===== config.mk =====
export PLATFORM = ihp-sg13g2
export DESIGN_NAME = mdr_ctrl
export DESIGN_NICKNAME = d
export VERILOG_FILES = /design/src/rtl/mdr_pkg.sv /design/src/rtl/rr_arb2.sv /design/src/rtl/mdr_ctrl.sv
export SDC_FILE = /design/constraint.sdc
export NUM_CORES = 1
export LEC_CHECK = 0
export BUFFER_PORTS_ARGS = -buffer_cell sg13g2_buf_2
export CORE_ASPECT_RATIO = 1.4
export CORE_MARGIN = 20
export CORE_UTILIZATION = 36
export CTS_BUF_LIST = sg13g2_buf_4
export CTS_CLUSTER_DIAMETER = 40
export CTS_CLUSTER_SIZE = 4
export DETAILED_ROUTE_END_ITERATION = 12
export PLACE_DENSITY = 0.65
export SYNTH_ARGS = -nofsm -noshare
export SYNTH_HDL_FRONTEND = slang
export SYNTH_SLANG_ARGS = --single-unit

===== constraint.sdc =====
create_clock -name clk -period 1.01 [get_ports clk]
set_input_delay 0.101 -clock clk [delete_from_list [all_inputs] [get_ports clk]]
set_output_delay 0.101 -clock clk [all_outputs]
set_load 0.1 [all_outputs]

===== src/rtl/mdr_pkg.sv =====
// Shared definitions for the MDR read controller.
//   state_e      : controller FSM states
//   INST_W       : width of the MDR bus carrying fetched instructions
//   ADDR_W       : instruction memory address width
//   TIMEOUT_CYC  : MEM cycles allowed before a read is abandoned (timeout build)
package mdr_pkg;

  localparam int unsigned INST_W      = 67;
  localparam int unsigned ADDR_W      = 32;
  localparam int unsigned TIMEOUT_CYC = 16;

  typedef enum logic [1:0] {
    StIdle  = 2'd0,
    StMem   = 2'd1,
    StLatch = 2'd2,
    StDrive = 2'd3
  } state_e;

endpackage


===== src/rtl/rr_arb2.sv =====
// Two-way round-robin arbiter, purely combinational.
// Ports:
//   req : request vector, bit0 = fetch unit, bit1 = loader port
//   ptr : requester that wins a tie (0 or 1)
//   gnt : one-hot grant, zero when nothing is requested
module rr_arb2 (
  input  logic [1:0] req,
  input  logic       ptr,
  output logic [1:0] gnt
);

  always_comb begin
    gnt = 2'b00;
    unique case (req)
      2'b01:   gnt = 2'b01;
      2'b10:   gnt = 2'b10;
      2'b11:   gnt = ptr ? 2'b10 : 2'b01;
      default: gnt = 2'b00;
    endcase
  end

endmodule


===== src/rtl/mdr_ctrl.sv =====
// MDR read controller: arbitrates fetch unit and loader port for the
// instruction memory, waits for the memory, captures the word into the MDR
// and presents it to the granted requester until it is accepted.
// Ports:
//   clk, rst_n          : clock, synchronous active-low reset
//   req[1:0]            : requests (bit0 fetch, bit1 loader)
//   addr0, addr1        : per-requester read addresses
//   gnt[1:0]            : one-hot grant, held for the whole transaction
//   mem_rd_en, mem_addr : memory read strobe and registered address
//   mem_ack             : memory data valid on the MDR bus
//   mdr_wr, mdr_rd      : MDR capture / drive enables
//   rsp_valid/ready     : response handshake, rsp_id = served requester
//   rsp_err             : read abandoned after timeout
//   busy                : controller not idle
// Build option: define MDR_CTRL_TIMEOUT_EN to abandon reads after
// TIMEOUT_CYC cycles in MEM; the response then skips the MDR capture.
module mdr_ctrl
  import mdr_pkg::*;
(
  input  logic              clk,
  input  logic              rst_n,
  input  logic [1:0]        req,
  input  logic [ADDR_W-1:0] addr0,
  input  logic [ADDR_W-1:0] addr1,
  output logic [1:0]        gnt,
  output logic              mem_rd_en,
  output logic [ADDR_W-1:0] mem_addr,
  input  logic              mem_ack,
  output logic              mdr_wr,
  output logic              mdr_rd,
  output logic              rsp_valid,
  input  logic              rsp_ready,
  output logic              rsp_id,
  output logic              rsp_err,
  output logic              busy
);

  state_e            state_q, state_d;
  logic [1:0]        gnt_q, gnt_d;
  logic [ADDR_W-1:0] mem_addr_q, mem_addr_d;
  logic              mem_rd_en_q, mem_rd_en_d;
  logic              rsp_id_q, rsp_id_d;
  logic              busy_q, busy_d;
  logic              ptr_q, ptr_d;
  logic [1:0]        arb_gnt;
  logic              timeout;

  rr_arb2 u_arb (
    .req (req),
    .ptr (ptr_q),
    .gnt (arb_gnt)
  );

`ifdef MDR_CTRL_TIMEOUT_EN
  localparam int unsigned CntW = $clog2(TIMEOUT_CYC);

  logic [CntW-1:0] cnt_q, cnt_d;
  logic            rsp_err_q, rsp_err_d;

  // Counter sits at zero outside MEM, so it is clear on every MEM entry.
  assign timeout = (state_q == StMem) && (cnt_q == CntW'(TIMEOUT_CYC - 1));

  always_comb begin
    cnt_d     = (state_q == StMem) ? cnt_q + 1'b1 : '0;
    rsp_err_d = rsp_err_q;
    if (state_q == StMem && !mem_ack && timeout) begin
      rsp_err_d = 1'b1;
    end else if (state_q == StDrive && rsp_ready) begin
      rsp_err_d = 1'b0;
    end
  end

  always_ff @(posedge clk) begin
    if (!rst_n) begin
      cnt_q     <= '0;
      rsp_err_q <= 1'b0;
    end else begin
      cnt_q     <= cnt_d;
      rsp_err_q <= rsp_err_d;
    end
  end

  assign rsp_err = rsp_err_q;
  // A timed-out response carries no data, so the MDR stays off the bus.
  assign mdr_rd  = (state_q == StDrive) && !rsp_err_q;
`else
  assign timeout = 1'b0;
  assign rsp_err = 1'b0;
  assign mdr_rd  = (state_q == StDrive);
`endif

  always_comb begin
    state_d    = state_q;
    gnt_d      = gnt_q;
    mem_addr_d = mem_addr_q;
    rsp_id_d   = rsp_id_q;
    ptr_d      = ptr_q;
    unique case (state_q)
      StIdle: begin
        if (req != 2'b00) begin
          state_d    = StMem;
          gnt_d      = arb_gnt;
          mem_addr_d = arb_gnt[1] ? addr1 : addr0;
          rsp_id_d   = arb_gnt[1];
        end
      end
      StMem: begin
        if (mem_ack) begin
          state_d = StLatch;
        end else if (timeout) begin
          state_d = StDrive;
        end
      end
      StLatch: state_d = StDrive;
      StDrive: begin
        if (rsp_ready) begin
          state_d = StIdle;
          gnt_d   = 2'b00;
          // Requester just served loses the next tie.
          ptr_d   = ~rsp_id_q;
        end
      end
      default: state_d = StIdle;
    endcase
    // Registered outputs follow the next state so they align with it.
    mem_rd_en_d = (state_d == StMem);
    busy_d      = (state_d != StIdle);
  end

  always_ff @(posedge clk) begin
    if (!rst_n) begin
      state_q     <= StIdle;
      gnt_q       <= 2'b00;
      mem_addr_q  <= '0;
      mem_rd_en_q <= 1'b0;
      rsp_id_q    <= 1'b0;
      busy_q      <= 1'b0;
      ptr_q       <= 1'b0;
    end else begin
      state_q     <= state_d;
      gnt_q       <= gnt_d;
      mem_addr_q  <= mem_addr_d;
      mem_rd_en_q <= mem_rd_en_d;
      rsp_id_q    <= rsp_id_d;
      busy_q      <= busy_d;
      ptr_q       <= ptr_d;
    end
  end

  assign gnt       = gnt_q;
  assign mem_addr  = mem_addr_q;
  assign mem_rd_en = mem_rd_en_q;
  assign rsp_id    = rsp_id_q;
  assign busy      = busy_q;
  assign mdr_wr    = (state_q == StLatch);
  assign rsp_valid = (state_q == StDrive);

endmodule


===== ihp-sg13g2_excerpts/config.mk =====
# From ihp-sg13g2/config.mk (excerpt)
# The design's config.mk overrides what is set with ?=.
export DONT_USE_CELLS += \
sg13g2_lgcp_1 \
sg13g2_sighold \
sg13g2_slgcp_1 \
sg13g2_dfrbp_2
export IO_PLACER_V ?= Metal2
export IO_PLACER_H ?= Metal3
export CORE_MARGIN ?= 17.5
export PLACE_DENSITY ?= 0.65
export MIN_ROUTING_LAYER    ?= Metal2
export MAX_ROUTING_LAYER    ?= Metal5

===== ihp-sg13g2_excerpts/tech.lef =====
# From ihp-sg13g2/lef/sg13g2_tech.lef (excerpt)
LAYER Metal1
  TYPE ROUTING ;
  DIRECTION HORIZONTAL ;
  PITCH 0.42 ;
  WIDTH 0.16 ;
END Metal1
LAYER Metal2
  TYPE ROUTING ;
  DIRECTION VERTICAL ;
  PITCH 0.48 ;
  WIDTH 0.20 ;
END Metal2
LAYER Metal3
  TYPE ROUTING ;
  DIRECTION HORIZONTAL ;
  PITCH 0.42 ;
  WIDTH 0.20 ;
END Metal3
LAYER Metal4
  TYPE ROUTING ;
  DIRECTION VERTICAL ;
  PITCH 0.48 ;
  WIDTH 0.20 ;
END Metal4
LAYER Metal5
  TYPE ROUTING ;
  DIRECTION HORIZONTAL ;
  PITCH 0.42 ;
  WIDTH 0.20 ;
END Metal5
# From ihp-sg13g2/lef/sg13g2_stdcell.lef (excerpt)
SITE CoreSite
  CLASS CORE ;
  SIZE 0.48 BY 3.78 ;
END CoreSite

===== ihp-sg13g2_excerpts/setRC.tcl =====
# From ihp-sg13g2/setRC.tcl (excerpt)
# Resistance in kohm and capacitance in pF, per um of wire. Final timing uses extracted values instead.
set_layer_rc -layer Metal2 -resistance 2.53519E-03 -capacitance 1.69121E-04
set_layer_rc -layer Metal3 -resistance 1.54329E-03 -capacitance 1.82832E-04
set_layer_rc -layer Metal4 -resistance 6.31424E-04 -capacitance 1.66454E-04
set_layer_rc -layer Metal5 -resistance 6.84051E-04 -capacitance 8.57431E-05
set_wire_rc -signal -resistance 2.07259E-03 -capacitance 1.73072E-04
set_wire_rc -clock -resistance 2.48603E-03 -capacitance 1.44812E-04

===== ihp-sg13g2_excerpts/cells.lib =====
/* Parts of the Liberty data used for synthesis and timing (excerpt, values as in the source).
   Cells: for some kinds of gate, the type with the most total area after synthesis (run 1). Some
   cells of the worst setup path after layout (run 1) are included. Delay tables are given for some
   arcs of that path. The other tables are samples, cut to their first index points. Everything else
   is left out. */
/* ihp-sg13g2/lib/sg13g2_stdcell_typ_1p20V_25C.lib */
library (sg13g2_stdcell_typ_1p20V_25C) {
  delay_model : table_lookup;
  capacitive_load_unit (1,pf);
  leakage_power_unit : "1pW";
  time_unit : "1ns";
  voltage_unit : "1V";
  nom_temperature : 25;
  nom_voltage : 1.2;
  operating_conditions (sg13g2_stdcell_typ_1p20V_25C) {
    process : 1;
    temperature : 25;
    voltage : 1.2;
  }
  power_lut_template (POWER_7x7ds1) {
    variable_1 : input_transition_time;
    variable_2 : total_output_net_capacitance;
  }
  lu_table_template (TIMING_DELAY_7x7ds1) {
    variable_1 : input_net_transition;
    variable_2 : total_output_net_capacitance;
  }
  power_lut_template (passive_POWER_7x1ds1) {
    variable_1 : input_transition_time;
  }
  cell (sg13g2_a221oi_1) {
    area : 14.5152;
    cell_leakage_power : 157.856;
    pin (Y) {
      direction : "output";
      function : "!((A1*A2)+(B1*B2)+C1)";
      max_capacitance : 0.3;
      internal_power () {
        related_pin : "C1";
        rise_power (POWER_7x7ds1) {
          index_1 ("0.0186, 0.0966, 0.174");
          index_2 ("0.001, 0.0234");
          values ( \
            "0.00379407, 0.00411218", \
            "0.0036482, 0.00386888", \
            "0.00378523, 0.00387392" \
          );
        }
      }
    }
    pin (A1) {
      direction : "input";
      capacitance : 0.00296655;
      rise_capacitance : 0.00294125;
      fall_capacitance : 0.00299185;
    }
    pin (A2) {
      direction : "input";
      capacitance : 0.00300247;
      rise_capacitance : 0.00305076;
      fall_capacitance : 0.00295419;
    }
    pin (B1) {
      direction : "input";
      capacitance : 0.00292453;
      rise_capacitance : 0.00291621;
      fall_capacitance : 0.00293285;
    }
    pin (B2) {
      direction : "input";
      capacitance : 0.00302059;
      rise_capacitance : 0.00308525;
      fall_capacitance : 0.00295594;
    }
    pin (C1) {
      direction : "input";
      capacitance : 0.0028559;
      rise_capacitance : 0.00293337;
      fall_capacitance : 0.00277843;
    }
  }
  cell (sg13g2_and2_1) {
    area : 9.072;
    cell_leakage_power : 137.61;
    pin (X) {
      direction : "output";
      function : "(A*B)";
      max_capacitance : 0.3;
    }
    pin (A) {
      direction : "input";
      capacitance : 0.00254256;
      rise_capacitance : 0.00254437;
      fall_capacitance : 0.00254074;
    }
    pin (B) {
      direction : "input";
      capacitance : 0.00253612;
      rise_capacitance : 0.0025895;
      fall_capacitance : 0.00248274;
    }
  }
  cell (sg13g2_and2_2) {
    area : 10.8864;
    pin (X) {
      direction : "output";
      function : "(A*B)";
      max_capacitance : 0.6;
      timing () {
        related_pin : "A";
        timing_sense : positive_unate;
        timing_type : combinational;
        cell_rise (TIMING_DELAY_7x7ds1) {
          index_1 ("0.0186, 0.0966, 0.174, 0.3294, 0.6408, 1.263, 2.5074");
          index_2 ("0.001, 0.0468, 0.078, 0.1296, 0.216, 0.36, 0.6");
          values ( \
            "0.0820807, 0.159907, 0.203916, 0.275894, 0.395791, 0.595289, 0.927413", \
            "0.118442, 0.19711, 0.241118, 0.313148, 0.432952, 0.632504, 0.964502", \
            "0.144467, 0.225039, 0.269157, 0.341088, 0.460988, 0.660486, 0.993144", \
            "0.182449, 0.26686, 0.310517, 0.38244, 0.502466, 0.701372, 1.03367", \
            "0.23521, 0.328383, 0.37218, 0.443671, 0.562209, 0.760825, 1.09278", \
            "0.306442, 0.415833, 0.461847, 0.532135, 0.650169, 0.848118, 1.17892", \
            "0.401213, 0.535841, 0.585831, 0.658504, 0.77806, 0.974555, 1.30447" \
          );
        }
      }
    }
    pin (A) {
      direction : "input";
      capacitance : 0.00253864;
      rise_capacitance : 0.00254264;
      fall_capacitance : 0.00253463;
    }
    pin (B) {
      direction : "input";
      capacitance : 0.00255322;
      rise_capacitance : 0.00261141;
      fall_capacitance : 0.00249503;
    }
  }
  cell (sg13g2_dfrbpq_1) {
    area : 48.9888;
    cell_leakage_power : 510.516;
    pin (Q) {
      direction : "output";
      function : "IQ";
      max_capacitance : 0.3;
      timing () {
        related_pin : "CLK";
        timing_sense : non_unate;
        timing_type : rising_edge;
        cell_rise (TIMING_DELAY_7x7ds1) {
          index_1 ("0.0186, 0.0966, 0.174, 0.3294, 0.6408, 1.263, 2.5074");
          index_2 ("0.001, 0.0234, 0.039, 0.0648, 0.108, 0.18, 0.3");
          values ( \
            "0.156312, 0.221556, 0.264872, 0.336742, 0.456284, 0.655461, 0.98727", \
            "0.193883, 0.259702, 0.303134, 0.374646, 0.494267, 0.693571, 1.02603", \
            "0.219552, 0.28525, 0.328671, 0.400172, 0.519756, 0.718981, 1.05283", \
            "0.258003, 0.323679, 0.367198, 0.438686, 0.558207, 0.75734, 1.0894", \
            "0.313349, 0.378983, 0.422406, 0.494019, 0.613563, 0.812697, 1.14462", \
            "0.389671, 0.455303, 0.498808, 0.570266, 0.689911, 0.889149, 1.22102", \
            "0.492522, 0.55849, 0.601935, 0.673454, 0.793027, 0.992345, 1.32417" \
          );
        }
      }
    }
    pin (CLK) {
      direction : "input";
      capacitance : 0.00276968;
      rise_capacitance : 0.00296935;
      fall_capacitance : 0.00253673;
      internal_power () {
        rise_power (passive_POWER_7x1ds1) {
          index_1 ("0.0186, 0.0966");
          values ( \
            "0.0110468, 0.0106605" \
          );
        }
      }
    }
    pin (D) {
      direction : "input";
      capacitance : 0.00141962;
      rise_capacitance : 0.00140953;
      fall_capacitance : 0.00142972;
    }
    pin (RESET_B) {
      direction : "input";
      capacitance : 0.00508666;
      rise_capacitance : 0.00509659;
      fall_capacitance : 0.00507838;
    }
    ff (IQ,IQN) {
      clear : "RESET_B'";
      clocked_on : "CLK";
      next_state : "D";
    }
  }
  cell (sg13g2_o21ai_1) {
    area : 9.072;
    cell_leakage_power : 126.64;
    pin (Y) {
      direction : "output";
      function : "!((A1+A2)*B1)";
      max_capacitance : 0.3;
    }
    pin (A1) {
      direction : "input";
      capacitance : 0.00337155;
      rise_capacitance : 0.00346418;
      fall_capacitance : 0.00327892;
    }
    pin (A2) {
      direction : "input";
      capacitance : 0.0033406;
      rise_capacitance : 0.00352754;
      fall_capacitance : 0.00315366;
    }
    pin (B1) {
      direction : "input";
      capacitance : 0.00320963;
      rise_capacitance : 0.00329962;
      fall_capacitance : 0.00311964;
    }
  }
}

# Word-level counts from Yosys, hierarchy flattened
# Cells that the tools add are included.
dict set report totals {
  regBits 40
  in_bits 70
  elab_cells 34
}
dict set report op_classes {
  n_eq_ne 9
  mux 10
  bitwise 1
  n_reduce_logical 7
}
# cell count
set op_table {}
lappend op_table {{$mux 32} 1}
lappend op_table {{$mux 2} 6}
lappend op_table {{$eq 2x2->1 const B} 4}
lappend op_table {{$pmux 2 s4} 1}
lappend op_table {{$eq 2x1->1 const B} 3}
lappend op_table {{$pmux 2 s3} 1}
lappend op_table {{$reduce_bool 2->1} 3}
lappend op_table {{$pmux 2 s2} 1}
lappend op_table {{$reduce_and 2->1} 2}
lappend op_table {{$reduce_and 3->1} 1}
lappend op_table {{$logic_not 2->1} 1}
lappend op_table {{$ne 2x1->1 const B} 1}
lappend op_table {{$ne 2x2->1 const B} 1}
lappend op_table {{$not 1->1} 1}

# Depth between registers and ports, before layout
# Gate-level depths: netlist (run 1).
dict set report logic_depth {
  depth_word 4
  ltp_mapped 6
}

# Hierarchy
# From an unflattened synthesis (run 1), not the netlist that was laid out.
dict set report hier_totals {
  cells_unflattened 234
  hier_area_um2 4512.4
}
# mod n_inst cells_each area_per_inst_um2
set by_module_without_submodules {}
lappend by_module_without_submodules {mdr_ctrl 1 230 4479.7}
lappend by_module_without_submodules {rr_arb2 1 4 32.7}

# Worst setup path after synthesis (run 1)
# Ideal clock, no wire load.
dict set report synth_path {
  kind {register to output}
  from {reg state_q[1]}
  to {out rsp_valid}
  t_arrival_ns 1.038
  required_ns 0.909
  slack_ns -0.129
  path_stages_with_launch 4
  n_path_buf 2
  path_cell_list {dfrbpq_1 buf_8 and2_1 buf_1}
}
dict set report synth_between {
  elab_chain_cells 1
}
# element line_no
set synth_lines {}
lappend synth_lines {{start, declared} mdr_ctrl.sv:38} ;# state_e state_q, state_d;
lappend synth_lines {{start signal, assigned} mdr_ctrl.sv:132} ;# state_q <= StIdle;
lappend synth_lines {{start signal, assigned} mdr_ctrl.sv:140} ;# state_q <= state_d;
lappend synth_lines {{$eq 2x2->1} --}
lappend synth_lines {{end, declared} mdr_ctrl.sv:31} ;# output logic rsp_valid,
# Every way passes these cells.

# Worst setup path in the final report (run 1)
dict set report layout_path {
  from {reg state_q[1]}
  to {out mdr_rd}
}
dict set report layout_between {
  elab_chain_cells 1
}
# element line_no
set layout_lines {}
lappend layout_lines {{$eq 2x2->1} mdr_ctrl.sv:89} ;# assign mdr_rd = (state_q == StDrive);
lappend layout_lines {{end, declared} mdr_ctrl.sv:30} ;# output logic mdr_rd,
# Every way passes these cells.

# The excerpt's cells in the synthesized netlist (run 1)
# lib_cell count total_area_um2
set synth_cells_by_type {}
lappend synth_cells_by_type {dfrbpq_1 40 1959.6}
lappend synth_cells_by_type {a221oi_1 64 929.0}
lappend synth_cells_by_type {o21ai_1 37 335.7}
lappend synth_cells_by_type {and2_1 33 299.4}
lappend synth_cells_by_type {{other types (22)} 100 812.8}
lappend synth_cells_by_type {{all cells} 274 4336.4}

# Slew, load and delay along the final worst setup path (run 1)
# With extracted wires. A load is pins plus wire; the timer also models wire resistance, so a delay can differ from the table's value at that load.
dict set report layout_launch {
  kind {register to output}
  launch_clk_at_ns 0.2256
}
# lib_cell arc edges input_wire_delay_ns input_transition_ns load_cap_pF cell_delay_ns t_out_ns
set layout_path_arcs {}
lappend layout_path_arcs {dfrbpq_1 CLK->Q rise->rise 0.0000 0.0394 0.0126 0.2002 0.4258}
lappend layout_path_arcs {buf_2 A->X rise->rise 0.0001 0.0600 0.0265 0.1152 0.5411}
lappend layout_path_arcs {and2_2 A->X rise->rise 0.0003 0.0642 0.0100 0.1188 0.6601}
lappend layout_path_arcs {buf_4 A->X rise->rise 0.0000 0.0393 0.1048 0.1645 0.8246}
dict set report layout_capture {
  t_arrival_ns 0.8267
  required_ns 0.9090
  slack_ns 0.0823
}

==> impl_results.md, run 1 <==
* Total GRT Usage at 0.07302
* Total congestion overflow at 0
* Combinational power share at 0.326
* Synthesized area at ~0.0043 mm2
* Internal power at 3.151 mW
* Hold Path Class: in2reg
* # clock sinks at 40
* Chip width at about 130 um
* Via count of the routed design at approximately 2,500
* Max-fanout violation count at 0
* P_sw at 1.504 mW
* Crit Path Max Fanout at 7
* DPL Wire Length at ~9.7 mm
* Routed length on Metal4 at about 230 um
* Largest net degree at the start of global routing at 9
* Ant diodes at 0
* H-Tree Level Count at 3
* Final layout net count at 524
* I/O pin count at ~110
* Tot Pwr at roughly 4.7 mW
* Min Hold Slack at slightly below 50 ps
* CTS tree: done
* Pins Over Slew Limit at 0
* Peak VDD IR at ~0.0079 V
* Critical path capture point type: output pin
* Initial core utilization at 0.3772
* Syn-to-layout area delta at 39.16%
* Critical path class: reg2out
* Clock Skew at about 5.3 ps
* TNS Setup at 0 ps
* Root buffer cell: buf_4
* Clock transition at path regs at 40 ps
* CTS Buf Count at 9
* DR DRC count at 0
* Period Utilization, post-route at 0.9185
* FILL cells at 706
* CP bufs+invs at 2
* Static leakage power at around 370 nW
* WL per Instance at 26.08 um
* CP delay by family, top: buffers and inverters
* Tap cells at 0
* Vias in the first global route at 2,723
* Endpoints failing setup at 0
* Slew margin rel. at 0.9091
* Core region area at 0.01150 mm2
* Commonest non-fill, non-tap cell in the layout: buf_2
* Crit-path cells: buf_2 -> and2_2 -> buf_4
* I/O Buffers at around 110
* Max-cap viol count at 0
* Sequential power share at 0.524
* Metal3 Wirelength at 4.577 mm
* Antenna violations before repair at 0
* Commonest cells after routing, fill and taps aside: 124 x buf_2, 64 x a221oi_1, 40 x tiehi
* Syn_area_per_cell at 15.83 um2
* CP startpoint kind: flip-flop
* Metal2 wire length at 6.975 mm
* Synth Instances at 274
* Drt first pass iters at 4
* Worst Tran Pin Value at 228.0 ps
* FF/Latch Area at 0.001961 mm2
* Number of synthesized register bits at 40
* Seq/Total Area, Yosys at 0.4519
* Power density over the cells at 771.5 mW/mm2
* CP required at 910 ps
* R2R Setup Slk at 80 ps
* Max stage delay on crit path at 200 ps
* Final Hold Fails at 0
* 1st-iter DRT viols at approximately 180
* Top Metal Used: Metal4
* Unique cell type count in the Yosys netlist at 26
* Global-route wire length before repair at 18.06 mm
* Max Fclk at roughly 1.1 GHz
* Clock latency on the worst-skew pair at 230 ps
* Final WL at 11.79 mm
* FP Rows at 33
* Worst path slowest cell: dfrbpq_1
* Outcome: complete, no violations
* Post-DR vias/cell at 5.617
* Clock power frac at 0.150
* Worst path arrival time at approximately 830 ps
* Full die area at 0.02255 mm2
* ANT nets after route at 0
* Min cycle time layout at 927.7 ps
* # hold bufs at CTS at 0
* Final GP Congestion at 0.5245
* Die Ht at 169.9 um
* Area of the multi-input gates at about 0.0018 mm2
* Switching part of the total at 0.3231
* RSZ-0062 raised after global routing: false
* Share of cells above drive strength 1 at 0.3473
* Clock buffer depth at 2
* Yosys Warn Count at 1
==> metrics by stage <==
step / cells / setup WS, ps / area [um2] / util
4_1_cts: 452 / -15.98 / 5993 / 0.5213
3_5_place_dp: 443 / 28.59 / 5857 / 0.5095
3_3_place_gp: 443 / 60.92 / 5857 / 0.5095
2_1_floorplan: 313 / 10.52 / 4623 / -
6_report: 452 / 82.33 / 6035 / 0.5249
5_1_grt: 452 / 1.984 / 6035 / 0.5249
==> synthesized netlist by cell type (all sizes together) <==
| cell | n | area share |
|---|---|---|
| nand3 | 2 | 0.0042 |
| tielo | 1 | 0.0017 |
| nor3 | 1 | 0.0021 |
| nand2 | 7 | 0.013 |
| and2 | 33 | 0.069 |
| buf | 34 | 0.078 |
| a22oi | 1 | 0.0025 |
| o21ai | 37 | 0.077 |
| a21oi | 5 | 0.010 |
| nand2b | 1 | 0.0021 |
| a221oi | 64 | 0.21 |
| nand4 | 2 | 0.0050 |
| nor2b | 4 | 0.0092 |
| dfrbpq | 40 | 0.45 |
| inv | 35 | 0.045 |
| nor2 | 3 | 0.0059 |
| tiehi | 1 | 0.0017 |
| or2 | 3 | 0.0067 |
==> power by group through the flow <==
stage	logic, mW	clock network [mW]	registers, mW
2_1_floorplan	0.472	0	3.09
3_3_place_gp	1.50	0	2.46
3_5_place_dp	1.51	0	2.47
4_1_cts	1.52	0.722	2.44
5_1_grt	1.62	0.785	2.45
6_report	1.52	0.697	2.44
==> repair_timing <==
action | in CTS | in global routing
cloned | 0 | 0
setup buffers | 0 | 0
gates resized for setup | 1 | 11
setup endpoints to repair | 3 | 28
pin swaps | 0 | 1
hold endpoints to repair | 0 | 0
==> registers in the layout (all words and copies together) (netlist names) <==
signal / flops
ptr_q: 1
busy: 1
mem_addr: 32
mem_rd_en: 1
state_q: 2
rsp_id: 1
gnt: 2
==> cell families (layout without fill, tap and decap cells) <==
logic type,after synthesis,after routing,share of synthesized area
AND/OR/NAND/NOR,56,56,0.1167
other,2,41,0.003347
AO/OA/AOI/OAI,107,107,0.3046
buffers and inverters,69,208,0.1234
flip-flops,40,40,0.4519
==> final timing paths <==
| path | end | start | cells past startpoint |
|---|---|---|---|
| max | mdr_rd | state_q[1]$_SDFF_PN0_ | 3 |
| min | mem_addr[15]$_SDFFE_PN0P_ | addr0[15] | 3 |
| max reg2reg | mem_addr[4]$_SDFFE_PN0P_ | ptr_q$_SDFFE_PN0P_ | 5 |
| min reg2reg | mem_addr[21]$_SDFFE_PN0P_ | mem_addr[21]$_SDFFE_PN0P_ | 2 |
==> layer usage <==
metal	track usage	vias up
Metal3	0.09862	59
Metal2	0.2079	1122
Metal5	0	-
Metal4	0	0
Metal1	-	1358
==> cell type report <==
class | instances | share of cell area
sequential | 40 | 0.3250
multi-input combinational | 163 | 0.3031
timing repair buffer | 164 | 0.2685
tie | 41 | 0.04931
inverter | 35 | 0.03247
clock buffer | 9 | 0.02165
==> worst reg2reg max path, stage by stage (launching register included) <==
cell and delay (ps):
dfrbpq_2 210, nand2b_1 80, buf_2 120, buf_1 130, a221oi_1 100, a221oi_1 150
Power figures use the tool's default switching activity.
==> inputs of run 2 (changes only) <==
Settings changed: CORE_UTILIZATION 36 to 51, PLACE_DENSITY 0.65 to 0.87.
==> impl_results.md, run 2 (synthesis gave the netlist of run 1 again) <==
* Outcome: complete, no violations
* Slew margin rel. at 0.9089 (about the same)
* WL per Instance at 25.27 um (-3.1%)
* Clock buffer depth at 2 (unchanged)
* FILL cells at 398 (-44%)
* FF/Latch Area at 0.001963 mm2 (about the same)
* Clock latency on the worst-skew pair at 230 ps (about the same)
* Crit path from: ptr_q$_SDFFE_PN0P_
* Clock transition at path regs at 40 ps (about the same)
* Syn-to-layout area delta at 42.80%
* Metal2 wire length at 6.766 mm (-3.0%)
* CTS Buf Count at 9 (unchanged)
* Endpoints failing setup at 0 (unchanged)
* # clock sinks at 40 (unchanged)
* Ant diodes at 0 (unchanged)
* Top Metal Used: Metal4
* Root buffer cell: buf_4
* Final WL at 11.70 mm (-0.75%)
* Hold Crit Start: addr0[1]
* Hold Path Class: in2reg
* # hold bufs at CTS at 0 (unchanged)
* FP Rows at 28 (-15%)
* Post-DR vias/cell at 5.866 (+4.4%)
* Period Utilization, post-route at 0.9316 (+0.01307)
* Worst path arrival time at 1030 ps (+200 ps)
* Post-layout util at 0.7524 (+0.2275)
* CTS tree: done
* Area of the multi-input gates at 0.001834 mm2 (+0.30%)
* Die Ht at 149.1 um (-12%)
* Routed length on Metal4 at 642 um (+180%)
* DR DRC count at 0 (unchanged)
* Critical path capture point type: flip-flop
* Core region area at 0.008230 mm2 (-28%)
* H-Tree Level Count at 3 (unchanged)
* Cell count after placement at 451 (+1.8%)
* Antenna violations before repair at 0 (unchanged)
* Max reg flops at 32 (unchanged)
* Min cycle time layout at 940.9 ps (+13.20 ps)
* Max-fanout violation count at 0 (unchanged)
* I/O Buffers at 109 (unchanged)
* Static leakage power at 166.4 nW (-55%)
* Reg2reg start: ptr_q$_SDFFE_PN0P_
* Clock Skew at 4.898 ps (-0.4067 ps)
* Via count of the routed design at 2,716 (+7.0%)
* 1st-iter DRT viols at 238 (+35%)
* Final GP Congestion at 0.5298 (+1.0%)
* CP startpoint kind: flip-flop
* Metal3 Wirelength at 4.288 mm (-6.3%)
* Max Fclk at 1.063 GHz (-1.4%)
* Final Hold Fails at 0 (unchanged)
* Chip width at 117.9 um (-11%)
* Global-route wire length before repair at 17.30 mm (-4.2%)
* Commonest cells after routing, fill and taps aside: 115 x buf_2, 64 x a221oi_1, 40 x tiehi
* Commonest non-fill, non-tap cell in the layout: buf_2
* Max-cap viol count at 0 (unchanged)
* Largest net degree at the start of global routing at 9 (unchanged)
* Tap cells at 0 (unchanged)
* TNS Setup at 0 ps (unchanged)
* Layout Cells excl Fill at 463 (+2.4%)
* Initial core utilization at 0.5269 (+0.1497)
* Pins Over Slew Limit at 0 (unchanged)
* Critical path class: reg2reg
* Total congestion overflow at 0 (unchanged)
* Drt first pass iters at 5 (+1)
* Full die area at 0.01758 mm2 (-22%)
* I/O pin count at 111 (unchanged)
* Total GRT Usage at 0.09088 (+0.01786)
* Vias in the first global route at 2,608 (-4.2%)
* Power density over the cells at 758.7 mW/mm2 (-1.7%)
* Share of cells above drive strength 1 at 0.3391 (-0.008252)
* Crit Path Max Fanout at 8 (+1)
* Worst Tran Pin Value at 228.5 ps (+0.5875 ps)
* ANT nets after route at 0 (unchanged)
* CP required at 1100 ps (+190 ps)
* DPL Wire Length at 9.677 mm (about the same)
* Peak VDD IR at 0.01012 V (+27%)
* Min Hold Slack at 53.56 ps (+4.418 ps)
* Final layout net count at 535 (+2.1%)
run 2: worst max-delay path, stage by stage, from the launching register on:
cell and delay (ps):
dfrbpq_2 210, nand2b_2 110, buf_4 110, buf_2 130, a221oi_1 90, a221oi_1 160
run 2: what timing repair did:
item	4_1_cts	5_1_grt
resized for setup	2	5
setup buffers	0	3
setup endpoints to repair	2	22
pin swaps	0	5
run 2: path summary, 6_finish.rpt:
kind,to,depth (start not counted),slack [ps]
setup reg to reg,mem_addr[9]$_SDFFE_PN0P_,5,70
setup / recovery,mem_addr[9]$_SDFFE_PN0P_,5,70
hold / removal,mem_addr[1]$_SDFFE_PN0P_,3,50
hold reg to reg,mem_addr[4]$_SDFFE_PN0P_,2,310
run 2: where the power goes:
group          total, mW  internal [mW]  switching (mW)
registers           2.44           2.39          0.0584
logic               1.58          0.480            1.10
clock network      0.678          0.326           0.352
total               4.70           3.19            1.51
run 2: area by class of cell:
cell class / instances / area share
clock buffers: 9 / 0.02110
inverters: 35 / 0.03164
multi-input cells: 163 / 0.2962
flip-flops and latches: 40 / 0.3170
tie cells: 41 / 0.04805
repair buffers: 175 / 0.2860
run 2: per-stage QoR:
stage | power (mW) | cell area, um2 | setup slack, ps
2_1_floorplan | 3.562 | 4623 | 10.52
3_3_place_gp | 3.997 | 6002 | 66.24
3_5_place_dp | 4.031 | 6009 | -18.41
4_1_cts | 4.714 | 6151 | 3.322
5_1_grt | 4.867 | 6193 | -0.3366
6_report | 4.699 | 6193 | 69.13
run 2: per-layer routing:
metal,track usage,up-vias
Metal2,0.2742,1201
Metal1,-,1387
Metal4,0,0
Metal5,0,-
Metal3,0.1124,128
